**config.mk**
```make
export PLATFORM = asap7
export DESIGN_NAME = tcl_param
export DESIGN_NICKNAME = d
export VERILOG_FILES = /design/src/rtl/tcl_param.sv
export SDC_FILE = /design/constraint.sdc
export NUM_CORES = 1
export LEC_CHECK = 0
export BUFFER_PORTS_ARGS = -buffer_cell BUFx2_ASAP7_75t_R
export CAP_MARGIN = 10
export CORE_UTILIZATION = 45
export CORNER = BC
export DETAILED_ROUTE_END_ITERATION = 8
export GPL_TIMING_DRIVEN = 0
export HOLD_SLACK_MARGIN = 5.0
export PLACE_DENSITY = 0.71
export SETUP_SLACK_MARGIN = 50.0
export SYNTH_ARGS = -nofsm -noshare
export SYNTH_HDL_FRONTEND = slang
export SYNTH_SLANG_ARGS = --single-unit
```
**constraint.sdc**
```tcl
# times in ps, capacitances in fF
create_clock -name clk -period 340 [get_ports clk]
set_input_delay 34 -clock clk [delete_from_list [all_inputs] [get_ports clk]]
set_output_delay 34 -clock clk [all_outputs]
set_load 5 [all_outputs]
```
**src/rtl/tcl_param.sv**
```systemverilog
// ---------------------------------------------------------------------------
// tcl_param
//
// Parametrised transaction-layer core. Words enter a shared ingress FIFO and
// are routed by their destination field (top PSEL_W bits) into one of
// NUM_PORTS egress FIFOs. Per-port threshold flow control, almost-full /
// almost-empty flags, sticky error detection and readable pop counters.
//
// Ports
//   clk, reset          : single clock, synchronous active-high reset
//   init                : while high, latch thresholds and hold in INIT
//   Umbral_bajo/alto    : almost-empty / almost-full (flow-control) thresholds
//   pushIn, dataInputFIFO : ingress write
//   popOut              : per-port pop request
//   req, idx            : counter read (idx == NUM_PORTS reads the sum)
//   dataOut             : registered popped word, port p at [p*DATA_W +: DATA_W]
//   portEmpty/AlmostEmpty/AlmostFull : egress status
//   inFull              : ingress full
//   idle, errorOut      : FSM in IDLE / ERROR
//   counterOut, counterValid : counter read data, valid one cycle after req
// ---------------------------------------------------------------------------
module tcl_param #(
    parameter int DATA_W    = 12,
    parameter int NUM_PORTS = 4,
    parameter int DEPTH     = 4,
    parameter int CNT_W     = 5,
    localparam int PSEL_W   = $clog2(NUM_PORTS),
    localparam int IDX_W    = $clog2(NUM_PORTS + 1),
    localparam int OCC_W    = $clog2(DEPTH + 1)
) (
    input  logic                        clk,
    input  logic                        reset,
    input  logic                        init,
    input  logic [OCC_W-1:0]            Umbral_bajo,
    input  logic [OCC_W-1:0]            Umbral_alto,
    input  logic                        pushIn,
    input  logic [DATA_W-1:0]           dataInputFIFO,
    input  logic [NUM_PORTS-1:0]        popOut,
    input  logic                        req,
    input  logic [IDX_W-1:0]            idx,
    output logic [NUM_PORTS*DATA_W-1:0] dataOut,
    output logic [NUM_PORTS-1:0]        portEmpty,
    output logic [NUM_PORTS-1:0]        portAlmostEmpty,
    output logic [NUM_PORTS-1:0]        portAlmostFull,
    output logic                        inFull,
    output logic                        idle,
    output logic                        errorOut,
    output logic [CNT_W-1:0]            counterOut,
    output logic                        counterValid
);

    localparam int AW = $clog2(DEPTH);
    localparam logic [OCC_W-1:0] OCC_FULL = OCC_W'(DEPTH);
    localparam logic [OCC_W-1:0] OCC_ZERO = {OCC_W{1'b0}};
    localparam logic [IDX_W-1:0] IDX_SUM  = IDX_W'(NUM_PORTS);

    typedef enum logic [2:0] {
        ST_RESET  = 3'd0,
        ST_INIT   = 3'd1,
        ST_IDLE   = 3'd2,
        ST_ACTIVE = 3'd3,
        ST_ERROR  = 3'd4
    } state_t;

    // Occupancy update for a FIFO that may gain and lose one entry per cycle.
    function automatic logic [OCC_W-1:0] occ_next(input logic [OCC_W-1:0] occ,
                                                   input logic inc,
                                                   input logic dec);
        case ({inc, dec})
            2'b10:   occ_next = occ + OCC_W'(1'b1);
            2'b01:   occ_next = occ - OCC_W'(1'b1);
            default: occ_next = occ;
        endcase
    endfunction

    state_t state_r, state_s;

    logic [OCC_W-1:0]  lo_r, hi_r;

    logic [DATA_W-1:0] in_mem_r [DEPTH];
    logic [AW-1:0]     in_wr_r, in_rd_r;
    logic [OCC_W-1:0]  in_occ_r;

    logic [DATA_W-1:0] eg_mem_r [NUM_PORTS][DEPTH];
    logic [AW-1:0]     eg_wr_r  [NUM_PORTS];
    logic [AW-1:0]     eg_rd_r  [NUM_PORTS];
    logic [OCC_W-1:0]  eg_occ_r [NUM_PORTS];
    logic [CNT_W-1:0]  cnt_r    [NUM_PORTS];

    logic                 run_s, in_empty_s, any_busy_s;
    logic                 overflow_s, underflow_s, push_ok_s, in_pop_s, dest_ok_s;
    logic [DATA_W-1:0]    head_s;
    logic [PSEL_W-1:0]    dest_s;
    logic [NUM_PORTS-1:0] xfer_s, pop_ok_s;
    logic [CNT_W-1:0]     sum_s, sel_s;

    // Datapath only moves in IDLE/ACTIVE; INIT and ERROR freeze contents.
    assign run_s       = (state_r == ST_IDLE) || (state_r == ST_ACTIVE);
    assign in_empty_s  = (in_occ_r == OCC_ZERO);
    assign inFull      = (in_occ_r == OCC_FULL);
    // A push into a full ingress is dropped even if the head leaves this cycle.
    assign push_ok_s   = run_s && pushIn && !inFull;
    assign overflow_s  = run_s && pushIn && inFull;
    assign pop_ok_s    = run_s ? (popOut & ~portEmpty) : {NUM_PORTS{1'b0}};
    assign underflow_s = run_s && (|(popOut & portEmpty));
    assign any_busy_s  = !in_empty_s || !(&portEmpty);

    // Egress status flags decoded from registered occupancy.
    always_comb begin
        portEmpty       = {NUM_PORTS{1'b0}};
        portAlmostEmpty = {NUM_PORTS{1'b0}};
        portAlmostFull  = {NUM_PORTS{1'b0}};
        for (int p = 0; p < NUM_PORTS; p++) begin
            portEmpty[p]       = (eg_occ_r[p] == OCC_ZERO);
            portAlmostEmpty[p] = (eg_occ_r[p] <= lo_r);
            portAlmostFull[p]  = (eg_occ_r[p] >= hi_r);
        end
    end

    // Head-of-line routing: the head moves only if its port is below the
    // flow-control threshold and not full; otherwise the whole queue stalls.
    // A destination code with no matching port is discarded so it cannot
    // wedge the queue when NUM_PORTS is not a power of two.
    always_comb begin
        head_s    = in_mem_r[in_rd_r];
        dest_s    = head_s[DATA_W-1 -: PSEL_W];
        dest_ok_s = 1'b0;
        xfer_s    = {NUM_PORTS{1'b0}};
        for (int p = 0; p < NUM_PORTS; p++) begin
            if (dest_s == PSEL_W'(p)) begin
                dest_ok_s = 1'b1;
                xfer_s[p] = run_s && !in_empty_s &&
                            (eg_occ_r[p] < hi_r) && (eg_occ_r[p] != OCC_FULL);
            end else begin
                xfer_s[p] = 1'b0;
            end
        end
        in_pop_s = run_s && !in_empty_s && ((|xfer_s) || !dest_ok_s);
    end

    // Counter read mux; the aggregate wraps at CNT_W, out-of-range reads 0.
    always_comb begin
        sum_s = {CNT_W{1'b0}};
        sel_s = {CNT_W{1'b0}};
        for (int p = 0; p < NUM_PORTS; p++) begin
            sum_s = sum_s + cnt_r[p];
            sel_s = (idx == IDX_W'(p)) ? cnt_r[p] : sel_s;
        end
        sel_s = (idx == IDX_SUM) ? sum_s : sel_s;
    end

    // Next-state logic; init overrides everything except RESET.
    always_comb begin
        state_s = state_r;
        if (init && (state_r != ST_RESET)) begin
            state_s = ST_INIT;
        end else begin
            case (state_r)
                ST_RESET:  state_s = ST_INIT;
                ST_INIT:   state_s = ST_IDLE;
                ST_IDLE: begin
                    if (overflow_s || underflow_s) state_s = ST_ERROR;
                    else if (any_busy_s)           state_s = ST_ACTIVE;
                    else                           state_s = ST_IDLE;
                end
                ST_ACTIVE: begin
                    if (overflow_s || underflow_s) state_s = ST_ERROR;
                    else if (!any_busy_s)          state_s = ST_IDLE;
                    else                           state_s = ST_ACTIVE;
                end
                ST_ERROR:  state_s = ST_ERROR;
                default:   state_s = ST_RESET;
            endcase
        end
    end

    // State register and registered state decodes.
    always_ff @(posedge clk) begin
        if (reset) begin
            state_r  <= ST_RESET;
            idle     <= 1'b0;
            errorOut <= 1'b0;
        end else begin
            state_r  <= state_s;
            idle     <= (state_s == ST_IDLE);
            errorOut <= (state_s == ST_ERROR);
        end
    end

    // Threshold registers, loaded while init is held.
    always_ff @(posedge clk) begin
        if (reset) begin
            hi_r <= OCC_FULL;
            lo_r <= OCC_ZERO;
        end else if (init && (state_r != ST_RESET)) begin
            hi_r <= Umbral_alto;
            lo_r <= Umbral_bajo;
        end
    end

    // Counter read port: one-cycle valid pulse per sampled request.
    always_ff @(posedge clk) begin
        if (reset) begin
            counterValid <= 1'b0;
            counterOut   <= {CNT_W{1'b0}};
        end else if (req && (state_r != ST_RESET) && (state_r != ST_INIT)) begin
            counterValid <= 1'b1;
            counterOut   <= sel_s;
        end else begin
            counterValid <= 1'b0;
            counterOut   <= {CNT_W{1'b0}};
        end
    end

    // Ingress pointers and occupancy.
    always_ff @(posedge clk) begin
        if (reset) begin
            in_wr_r  <= {AW{1'b0}};
            in_rd_r  <= {AW{1'b0}};
            in_occ_r <= OCC_ZERO;
        end else begin
            if (push_ok_s) in_wr_r <= in_wr_r + AW'(1'b1);
            if (in_pop_s)  in_rd_r <= in_rd_r + AW'(1'b1);
            in_occ_r <= occ_next(in_occ_r, push_ok_s, in_pop_s);
        end
    end

    // Ingress storage (contents need no reset; pointers qualify them).
    always_ff @(posedge clk) begin
        if (push_ok_s) in_mem_r[in_wr_r] <= dataInputFIFO;
    end

    // Egress pointers, occupancy, pop counters and registered read data.
    always_ff @(posedge clk) begin
        if (reset) begin
            dataOut <= {(NUM_PORTS*DATA_W){1'b0}};
            for (int p = 0; p < NUM_PORTS; p++) begin
                eg_wr_r[p]  <= {AW{1'b0}};
                eg_rd_r[p]  <= {AW{1'b0}};
                eg_occ_r[p] <= OCC_ZERO;
                cnt_r[p]    <= {CNT_W{1'b0}};
            end
        end else begin
            for (int p = 0; p < NUM_PORTS; p++) begin
                if (xfer_s[p]) eg_wr_r[p] <= eg_wr_r[p] + AW'(1'b1);
                if (pop_ok_s[p]) begin
                    dataOut[p*DATA_W +: DATA_W] <= eg_mem_r[p][eg_rd_r[p]];
                    eg_rd_r[p] <= eg_rd_r[p] + AW'(1'b1);
                    cnt_r[p]   <= cnt_r[p] + CNT_W'(1'b1);
                end
                eg_occ_r[p] <= occ_next(eg_occ_r[p], xfer_s[p], pop_ok_s[p]);
            end
        end
    end

    // Egress storage.
    always_ff @(posedge clk) begin
        for (int p = 0; p < NUM_PORTS; p++) begin
            if (xfer_s[p]) eg_mem_r[p][eg_wr_r[p]] <= head_s;
        end
    end

endmodule

```
**asap7_excerpts/config.mk**
```make
# Excerpt of asap7/config.mk
# The design's config.mk overrides what is set with ?=.
export DONT_USE_CELLS          = *x1p*_ASAP7* *xp*_ASAP7*
export DONT_USE_CELLS          += SDF* ICG*
export PLACE_DENSITY ?= 0.60
export MIN_ROUTING_LAYER       ?= M2
export MIN_CLK_ROUTING_LAYER   ?= M4
export MAX_ROUTING_LAYER       ?= M7
```
**asap7_excerpts/tech.lef**
```lef
# Excerpt of asap7/lef/asap7_tech_1x_201209.lef
LAYER M2
  TYPE ROUTING ;
  DIRECTION HORIZONTAL ;
  WIDTH 0.018 ;
  PITCH 0.045 0.036 ;
END M2
LAYER M3
  TYPE ROUTING ;
  DIRECTION VERTICAL ;
  PITCH 0.036 ;
  WIDTH 0.018 ;
END M3
LAYER M4
  TYPE ROUTING ;
  DIRECTION HORIZONTAL ;
  PITCH 0.048 ;
  WIDTH 0.024 ;
END M4
LAYER M5
  TYPE ROUTING ;
  DIRECTION VERTICAL ;
  PITCH 0.048 ;
  WIDTH 0.024 ;
END M5
LAYER M6
  TYPE ROUTING ;
  DIRECTION HORIZONTAL ;
  PITCH 0.064 ;
  WIDTH 0.032 ;
END M6
LAYER M7
  TYPE ROUTING ;
  DIRECTION VERTICAL ;
  PITCH 0.064 ;
  WIDTH 0.032 ;
  TYPE ROUTING ;
  DIRECTION VERTICAL ;
END M7
# Excerpt of asap7/lef/asap7sc7p5t_28_R_1x_220121a.lef
SITE asap7sc7p5t
  CLASS CORE ;
  SIZE 0.054 BY 0.270 ;
END asap7sc7p5t
```
**asap7_excerpts/setRC.tcl**
```tcl
# Excerpt of asap7/setRC.tcl
# Resistance in kohm and capacitance in fF, per um of wire. Final timing uses extracted values instead.
set_layer_rc -layer M2 -resistance 4.62311E-02 -capacitance 1.84542E-01
set_layer_rc -layer M3 -resistance 3.63251E-02 -capacitance 1.53955E-01
set_layer_rc -layer M4 -resistance 2.03083E-02 -capacitance 1.89434E-01
set_layer_rc -layer M5 -resistance 1.93005E-02 -capacitance 1.71593E-01
set_layer_rc -layer M6 -resistance 1.18619E-02 -capacitance 1.76146E-01
set_layer_rc -layer M7 -resistance 1.25311E-02 -capacitance 1.47030E-01
set_wire_rc -signal -resistance 3.23151E-02 -capacitance 1.73323E-01
set_wire_rc -clock -resistance 5.13971E-02 -capacitance 1.44549E-01
```
**asap7_excerpts/cells.lib**
```liberty
/* Excerpt of the cell library that the flow read, with its values unchanged. Cells: for some kinds
   of gate, the type with the most total area after synthesis. It also covers part of the worst
   setup path after synthesis. Some of that path's arcs have their delay table, in full. The other
   tables are samples, cut to their first index points. Units and nominal conditions, the same in
   each file, are given once. Other cells, attributes and tables are omitted. */
/* asap7/lib/NLDM/asap7sc7p5t_INVBUF_RVT_FF_nldm_220122.lib.gz */
library (asap7sc7p5t_INVBUF_RVT_FF_nldm_211120) {
  delay_model : table_lookup;
  capacitive_load_unit (1,ff);
  leakage_power_unit : "1pW";
  time_unit : "1ps";
  voltage_unit : "1V";
  nom_temperature : 0;
  nom_voltage : 0.77;
  operating_conditions (PVT_0P77V_0C) {
    process : 1;
    temperature : 0;
    voltage : 0.77;
  }
  cell (INVx1_ASAP7_75t_R) {
    area : 0.04374;
    leakage_power () {
      value : 32.6162;
    }
    pin (Y) {
      direction : output;
      function : "!A";
    }
    pin (A) {
      direction : input;
      capacitance : 0.683716;
      rise_capacitance : 0.683678;
      fall_capacitance : 0.683716;
    }
  }
}
/* asap7/lib/NLDM/asap7sc7p5t_OA_RVT_FF_nldm_211120.lib.gz */
library (asap7sc7p5t_OA_RVT_FF_nldm_211120) {
  cell (OA21x2_ASAP7_75t_R) {
    area : 0.10206;
    leakage_power () {
      value : 118.393;
    }
    pin (Y) {
      direction : output;
      function : "(A1 * B) + (A2 * B)";
    }
    pin (A1) {
      direction : input;
      capacitance : 0.618357;
      rise_capacitance : 0.61012;
      fall_capacitance : 0.618357;
    }
    pin (A2) {
      direction : input;
      capacitance : 0.64849;
      rise_capacitance : 0.64849;
      fall_capacitance : 0.648421;
    }
    pin (B) {
      direction : input;
      capacitance : 0.636321;
      rise_capacitance : 0.636321;
      fall_capacitance : 0.629252;
    }
  }
}
/* asap7/lib/NLDM/asap7sc7p5t_SIMPLE_RVT_FF_nldm_211120.lib.gz */
library (asap7sc7p5t_SIMPLE_RVT_FF_nldm_250407) {
  lu_table_template (delay_template_7x7) {
    variable_1 : input_net_transition;
    variable_2 : total_output_net_capacitance;
  }
  power_lut_template (power_template_7x7) {
    variable_1 : input_transition_time;
    variable_2 : total_output_net_capacitance;
  }
  cell (AND3x1_ASAP7_75t_R) {
    area : 0.08748;
    pin (Y) {
      direction : output;
      function : "(A * B * C)";
      timing () {
        related_pin : "C";
        timing_sense : positive_unate;
        timing_type : combinational;
        cell_rise (delay_template_7x7) {
          index_1 ("5, 10, 20, 40, 80, 160, 320");
          index_2 ("0.72, 1.44, 2.88, 5.76, 11.52, 23.04, 46.08");
          values ( \
            "17.1344, 19.7394, 24.1915, 32.1907, 47.435, 77.6336, 137.918", \
            "17.804, 20.4043, 24.8589, 32.8505, 48.1122, 78.3154, 138.603", \
            "19.0026, 21.6116, 26.0782, 34.0846, 49.3432, 79.5548, 139.834", \
            "20.7297, 23.4116, 27.9541, 36.0842, 51.4143, 81.6178, 141.896", \
            "23.4045, 26.1564, 30.7353, 38.9204, 54.353, 84.6764, 144.965", \
            "27.0181, 29.9648, 34.7576, 43.1155, 58.604, 88.9535, 149.403", \
            "31.4445, 34.7351, 39.9432, 48.6956, 64.5387, 95.1238, 155.654" \
          );
        }
      }
    }
    pin (A) {
      direction : input;
      capacitance : 0.653322;
      rise_capacitance : 0.652422;
      fall_capacitance : 0.653322;
    }
    pin (B) {
      direction : input;
      capacitance : 0.612447;
      rise_capacitance : 0.612447;
      fall_capacitance : 0.601276;
    }
    pin (C) {
      direction : input;
      capacitance : 0.645417;
      rise_capacitance : 0.645417;
      fall_capacitance : 0.633478;
    }
  }
  cell (FAx1_ASAP7_75t_R) {
    area : 0.20412;
    pin (CON) {
      direction : output;
      function : "(!A * !B) + (!A * !CI) + (!B * !CI)";
    }
    pin (SN) {
      direction : output;
      function : "(A * B * !CI) + (A * !B * CI) + (!A * B * CI) + (!A * !B * !CI)";
      timing () {
        related_pin : "CI";
        timing_sense : non_unate;
        timing_type : combinational;
        cell_fall (delay_template_7x7) {
          index_1 ("5, 10, 20, 40, 80, 160, 320");
          index_2 ("0.72, 1.44, 2.88, 5.76, 11.52, 23.04, 46.08");
          values ( \
            "26.2513, 35.3848, 53.402, 89.0951, 160.297, 302.656, 587.313", \
            "27.638, 36.8233, 54.9027, 90.6886, 161.961, 304.28, 588.675", \
            "30.5261, 39.8049, 57.9584, 93.8075, 165.103, 307.413, 591.867", \
            "35.7476, 45.6047, 64.1416, 100.149, 171.524, 313.858, 598.42", \
            "43.4081, 54.8763, 75.4232, 112.767, 184.471, 326.955, 611.678", \
            "54.2142, 67.8727, 92.079, 134.595, 209.984, 353.174, 637.708", \
            "69.7499, 86.1384, 115.123, 165.58, 252.409, 404.132, 690.442" \
          );
        }
      }
    }
    pin (A) {
      direction : input;
      capacitance : 2.04328;
      rise_capacitance : 2.04328;
      fall_capacitance : 2.0414;
    }
    pin (B) {
      direction : input;
      capacitance : 2.24198;
      rise_capacitance : 2.23871;
      fall_capacitance : 2.24198;
    }
    pin (CI) {
      direction : input;
      capacitance : 1.65129;
      rise_capacitance : 1.64904;
      fall_capacitance : 1.65129;
    }
  }
  cell (NAND2x1_ASAP7_75t_R) {
    area : 0.08748;
    cell_leakage_power : 73.0228;
    leakage_power () {
      value : 73.0228;
    }
    pin (Y) {
      direction : output;
      function : "(!A) + (!B)";
      internal_power () {
        related_pin : "B";
        rise_power (power_template_7x7) {
          index_1 ("5, 10, 20");
          index_2 ("0.72, 1.44");
          values ( \
            "0.258992, 0.283162", \
            "0.236216, 0.257186", \
            "0.228164, 0.240709" \
          );
        }
      }
    }
    pin (A) {
      direction : input;
      capacitance : 1.07898;
      rise_capacitance : 1.07898;
      fall_capacitance : 1.04531;
    }
    pin (B) {
      direction : input;
      capacitance : 1.08055;
      rise_capacitance : 1.07894;
      fall_capacitance : 1.08055;
    }
  }
}
/* asap7/lib/NLDM/asap7sc7p5t_SEQ_RVT_FF_nldm_220123.lib */
library (asap7sc7p5t_SEQ_RVT_FF_nldm_220123) {
  power_lut_template (passive_power_template_7x1) {
    variable_1 : input_transition_time;
  }
  cell (DFFHQNx1_ASAP7_75t_R) {
    area : 0.2916;
    leakage_power () {
      value : 150.698;
    }
    pin (QN) {
      direction : output;
      function : "IQN";
    }
    pin (CLK) {
      direction : input;
      capacitance : 0.52201;
      rise_capacitance : 0.517449;
      fall_capacitance : 0.52201;
      internal_power () {
        when : "(!D * !QN)";
        fall_power (passive_power_template_7x1) {
          index_1 ("5, 10, 20");
          values ( \
            "0.729938, 0.724046, 0.718802" \
          );
        }
      }
    }
    pin (D) {
      direction : input;
      capacitance : 0.62135;
      rise_capacitance : 0.62135;
      fall_capacitance : 0.619256;
    }
    ff (IQN,IQNN) {
      clocked_on : "CLK";
      next_state : "!D";
    }
  }
}
```
; ---- Cells and area after synthesis, for the excerpt's cell types
[synth_cells_by_type]
columns = cell, n, total_area_um2
row1 = DFFHQNx1, 361, 105.268
row2 = NAND2x1, 346, 30.268
row3 = OA21x2, 204, 20.820
row4 = INVx1, 238, 10.410
row5 = AND3x1, 40, 3.499
row6 = FAx1, 8, 1.633
row7 = other types (29), 679, 70.815
row8 = total, 1876, 242.713

; ---- Cell delays on the worst setup path before layout
; Ideal clock, no wire load.
[synth_path_start]
path_type = register -> register
launch_clk_at_ps = 0.0
[synth_path_arcs]
columns = cell, arc, edges, input_slew_ps, fanout, load_cap_fF, arc_delay_ps
row1 = DFFHQNx1, CLK to QN, rise to fall, 0.0, 3, 2.52, 38.6
row2 = INVx1, A to Y, fall to rise, 22.9, 3, 3.33, 18.1
row3 = FAx1, CI to SN, rise to fall, 24.5, 1, 2.24, 51.3
row4 = FAx1, B to CON, fall to rise, 39.6, 2, 3.28, 39.0
row5 = FAx1, CON to SN, rise to fall, 55.7, 2, 1.55, 20.2
row6 = AND2x2, A to Y, fall to fall, 34.4, 2, 2.73, 25.7
row7 = FAx1, CI to CON, fall to rise, 11.1, 1, 1.08, 17.2
row8 = XOR2x2, B to Y, rise to rise, 34.0, 1, 1.01, 30.7
row9 = XNOR2x2, B to Y, rise to rise, 8.2, 1, 0.63, 20.0
row10 = AO21x1, A2 to Y, rise to rise, 7.1, 1, 0.65, 12.7
row11 = AND3x1, C to Y, rise to rise, 7.7, 1, 0.62, 17.1
[synth_path_end]
arrival_ps = 290.5
t_required_ps = 324.7
slack_ps = 34.2

==> flow_summary.ini <==
[run_status]
outcome = finished, final reports clean

[setup_path]
critical-path-max-stage-delay_ps = 59
worstSetupPathType = flop to flop
worst-r2r-setup-slack_ps = 54
crit_path_top_delay_cell = FAx1
critical_path.endpoint_type = flop
critPathMaxFanout = 3
timing.critical_path.from = cnt_r[2][1]$_SDFFCE_PN0P_
critPathBufInv = 1
critPathLaunchType = flop
timing.rr.start = cnt_r[2][1]$_SDFFCE_PN0P_
cell_chain_of_the_critical_path = INVx2 -> FAx1 -> FAx1 -> AND2x2 -> FAx1 -> XOR2x2 -> XNOR2x2 -> AO21x1 -> AND3x1
cp.required_ps = 404
cp_data_arrival_time_ps = 350
timing.critical_path.mode_cell = FAx1
cpLargestDelayFamily = adder cells
r2r.worst_path.cells = 9
crit_cells = 9

[drt]
vias_per_cell = 7.38
route.antenna.remaining_nets = 0
postRouteWirelength_um = 4980
drtPass1Iterations = 4
wl_per_cell_um = 2.22
detail_route.drc_violations = 0
route.vias.total = 16600
drt_iter0_drc = 343

[flow_run]
drv.max_cap_violation_count = 0

[logic_synthesis]
synth_cells = 1876
post-synth-top-area-fraction_pct = 43.4
postSynthNetCount = 1914
synth_largest_area_cell = DFFHQNx1
netlist_area_um2 = 243
synth.top_cells.by_area = DFFHQNx1 43%, NAND2x1 12%, OA21x2 8.6%
sequential_area_share_after_synthesis_pct = 43.4
postSynth.asyncResetShare_pct = 0
dominantRegCellSynth = DFFHQNx1
synth.lib_cells_used.distinct = 35
post-synth-top-count-cell = DFFHQNx1
mean_syn_cell_area_um2 = 0.129
ys_seq_elements = 361
synth.yosys.warnings = 1
synthTopCellsByCount = 361 x DFFHQNx1, 346 x NAND2x1, 238 x INVx1

[global_route]
vias_in_the_first_global_route = 15000
grt_overflow = 0
grt_max_degree = 27
track_usage_pct = 9.26
grt_pass1_wl_um = 7770

[sta]
timing.final.max_slew_violations = 0
worst_hold_slack_ps = 8.25
setup_tns_ps = 0
layout_min_cycle_time_ps = 286
rsz0062_at_grt = yes
relSlewSlack_pct = 77.7
tightestPinTransition_ps = 71.4
fin_skew_ps = 9.19
clock.fmax_mhz = 3500
setup-violations-final = 0
finalCritPeriodShare_pct = 84.1
finalHoldViolations = 0

[layout]
area_delta_synth_final_pct = 10.8
finish.net_count = 2104
antennaDiodeCount = 0
non_filler_instance_count_after_layout = 2249
drive_above_1_share_pct = 42.3

[die]
floorplan.initialDensity_pct = 45.7
die_width_um = 25.2
ios = 99
full_die_area_um2 = 636
std_cell_core_area_um2 = 532
floorplan.die.height_um = 25.2
row_count = 85

[min_path]
hold_path_class = input pin to flop
hp-start = reset
whs_path_depth = 4

[cts]
cts.sink_count = 361
htree_num_levels = 1
worst_skew_pair.late_latency_ps = 72
tritoncts_clock_tree = built
worst_setup_hold_path_clk_slew_ps = 16
cts_root_buffer = BUFx8
cts_buffer_depth = 3
cts_buffers = 20

[power_and_ir_drop]
pwr_density_cell_nw_per_um2 = 12800
seq_power_share_pct = 51.2
power.share.switching_pct = 25.8
power.leakage_nw = 196
comb_power_share_pct = 12.7
vdd_drop_max_mv = 5.51
power.total_mw = 3.43
relative_contribution_of_the_clock_network_to_total_power_pct = 36.1
cellInternalPower_mw = 2.55
switching_power_mw = 0.887

[place]
port-buffer-count = 95
dpl.hpwl_um = 3680
gp_congestion = 0.546
dp_cells = 2141
cell type report:
| cell class | count | area, um^2 |
|---|---|---|
| repair buffers | 168 | 12.3 |
| clock buffers | 26 | 7.39 |
| clock inverters | 9 | 1.60 |
| well taps | 170 | 4.96 |
| plain buffers | 131 | 10.9 |
| multi-input cells | 1142 | 116 |
| inverters | 242 | 10.7 |
| flip-flops and latches | 361 | 105 |
| fillers | 2606 | 263 |
state kept, by name, summed over array words and instances (netlist names), 3 cells and up, named ones only:
signal and count:
eg_occ_r 12, lo_r 3, hi_r 3, in_mem_r 48
eg_mem_r 192, counterOut 5, eg_rd_r 8, eg_wr_r 8
dataOut 48, in_occ_r 3, cnt_r 20
worst paths after layout:
check                                end
max             counterOut[3]$_SDFF_PP0_
min          eg_occ_r[2][2]$_SDFFE_PP0P_
max reg2reg     counterOut[3]$_SDFF_PP0_
min reg2reg    eg_mem_r[2][35]$_DFFE_PP_
logic make-up (layout without fill, tap and decap cells):
group / after synthesis / in the layout / share of synthesized area (%)
XOR/XNOR: 41 / 41 / 2.71
AND/OR/NAND/NOR: 607 / 607 / 22.3
buffers and inverters: 373 / 576 / 8.85
adder cells (fa/ha/maj): 18 / 18 / 1.21
AO/OA/AOI/OAI: 476 / 476 / 21.6
flip-flops: 361 / 361 / 43.4
cell usage in the layout (no fill, tap or decap), types with 2 or more instances in the layout:
cell        n
AND5x1      5
OA211x2   175
OR4x1       6
OR2x2      20
BUFx2     262
OR3x1      77
XNOR2x2    37
NAND2x1   346
MAJx2      10
BUFx8       3
OA222x2     4
BUFx4f      2
OA21x2    204
DFFHQNx1  361
BUFx24      2
FAx1        8
NOR3x1      6
INVx5       2
OR3x2      16
AO221x1     3
AO21x1     50
AND3x1     40
OR5x1       2
BUFx6f     14
INVx3       4
OAI21x1    23
AO211x2     3
AND4x1      3
AND2x2     62
AOI211x1    5
AOI21x1     5
XOR2x2      4
OA31x2      2
INVx2       7
NOR2x1     23
INVx1     235
BUFx3      24
BUFx16f    17
routing by layer:
layer	global-route usage, %	wire length (um)
M2	23.7	2110
M3	18.4	2360
M4	1.52	427
M5	1.33	91
M6	0	0
M7	0	0
timing repair:
action	CTS	global route
setup buffers	3	1
gates cloned	0	0
endpoints found under the hold margin	67	0
endpoints found under the setup margin	2	6
hold buffers	69	0
pin swaps	2	0
resized for setup	1	2
power by group through the flow:
stage / sequential [mW] / clock (mW) / combinational (mW)
6_report: 1.76 / 1.24 / 0.437
5_1_grt: 1.76 / 1.29 / 0.457
4_1_cts: 1.76 / 1.25 / 0.437
3_5_place_dp: 1.81 / 0 / 0.407
3_3_place_gp: 1.81 / 0 / 0.405
2_1_floorplan: 1.81 / 0 / 0.333
metrics by stage:
step	worst slack, ps	util [%]	cell area [um^2]
after floorplan	47.9	-	243
after global placement	36.5	47.9	255
after detailed placement	32.4	47.9	255
after CTS	52.7	50.6	269
after global routing	44.9	50.6	269
final	54.0	50.6	269
tightest hold or removal path: stages:
cell and delay (ps):
BUFx2 10, BUFx2 15, BUFx2 22, AOI21x1 8
No activity file was read; power rests on OpenSTA's default activity.
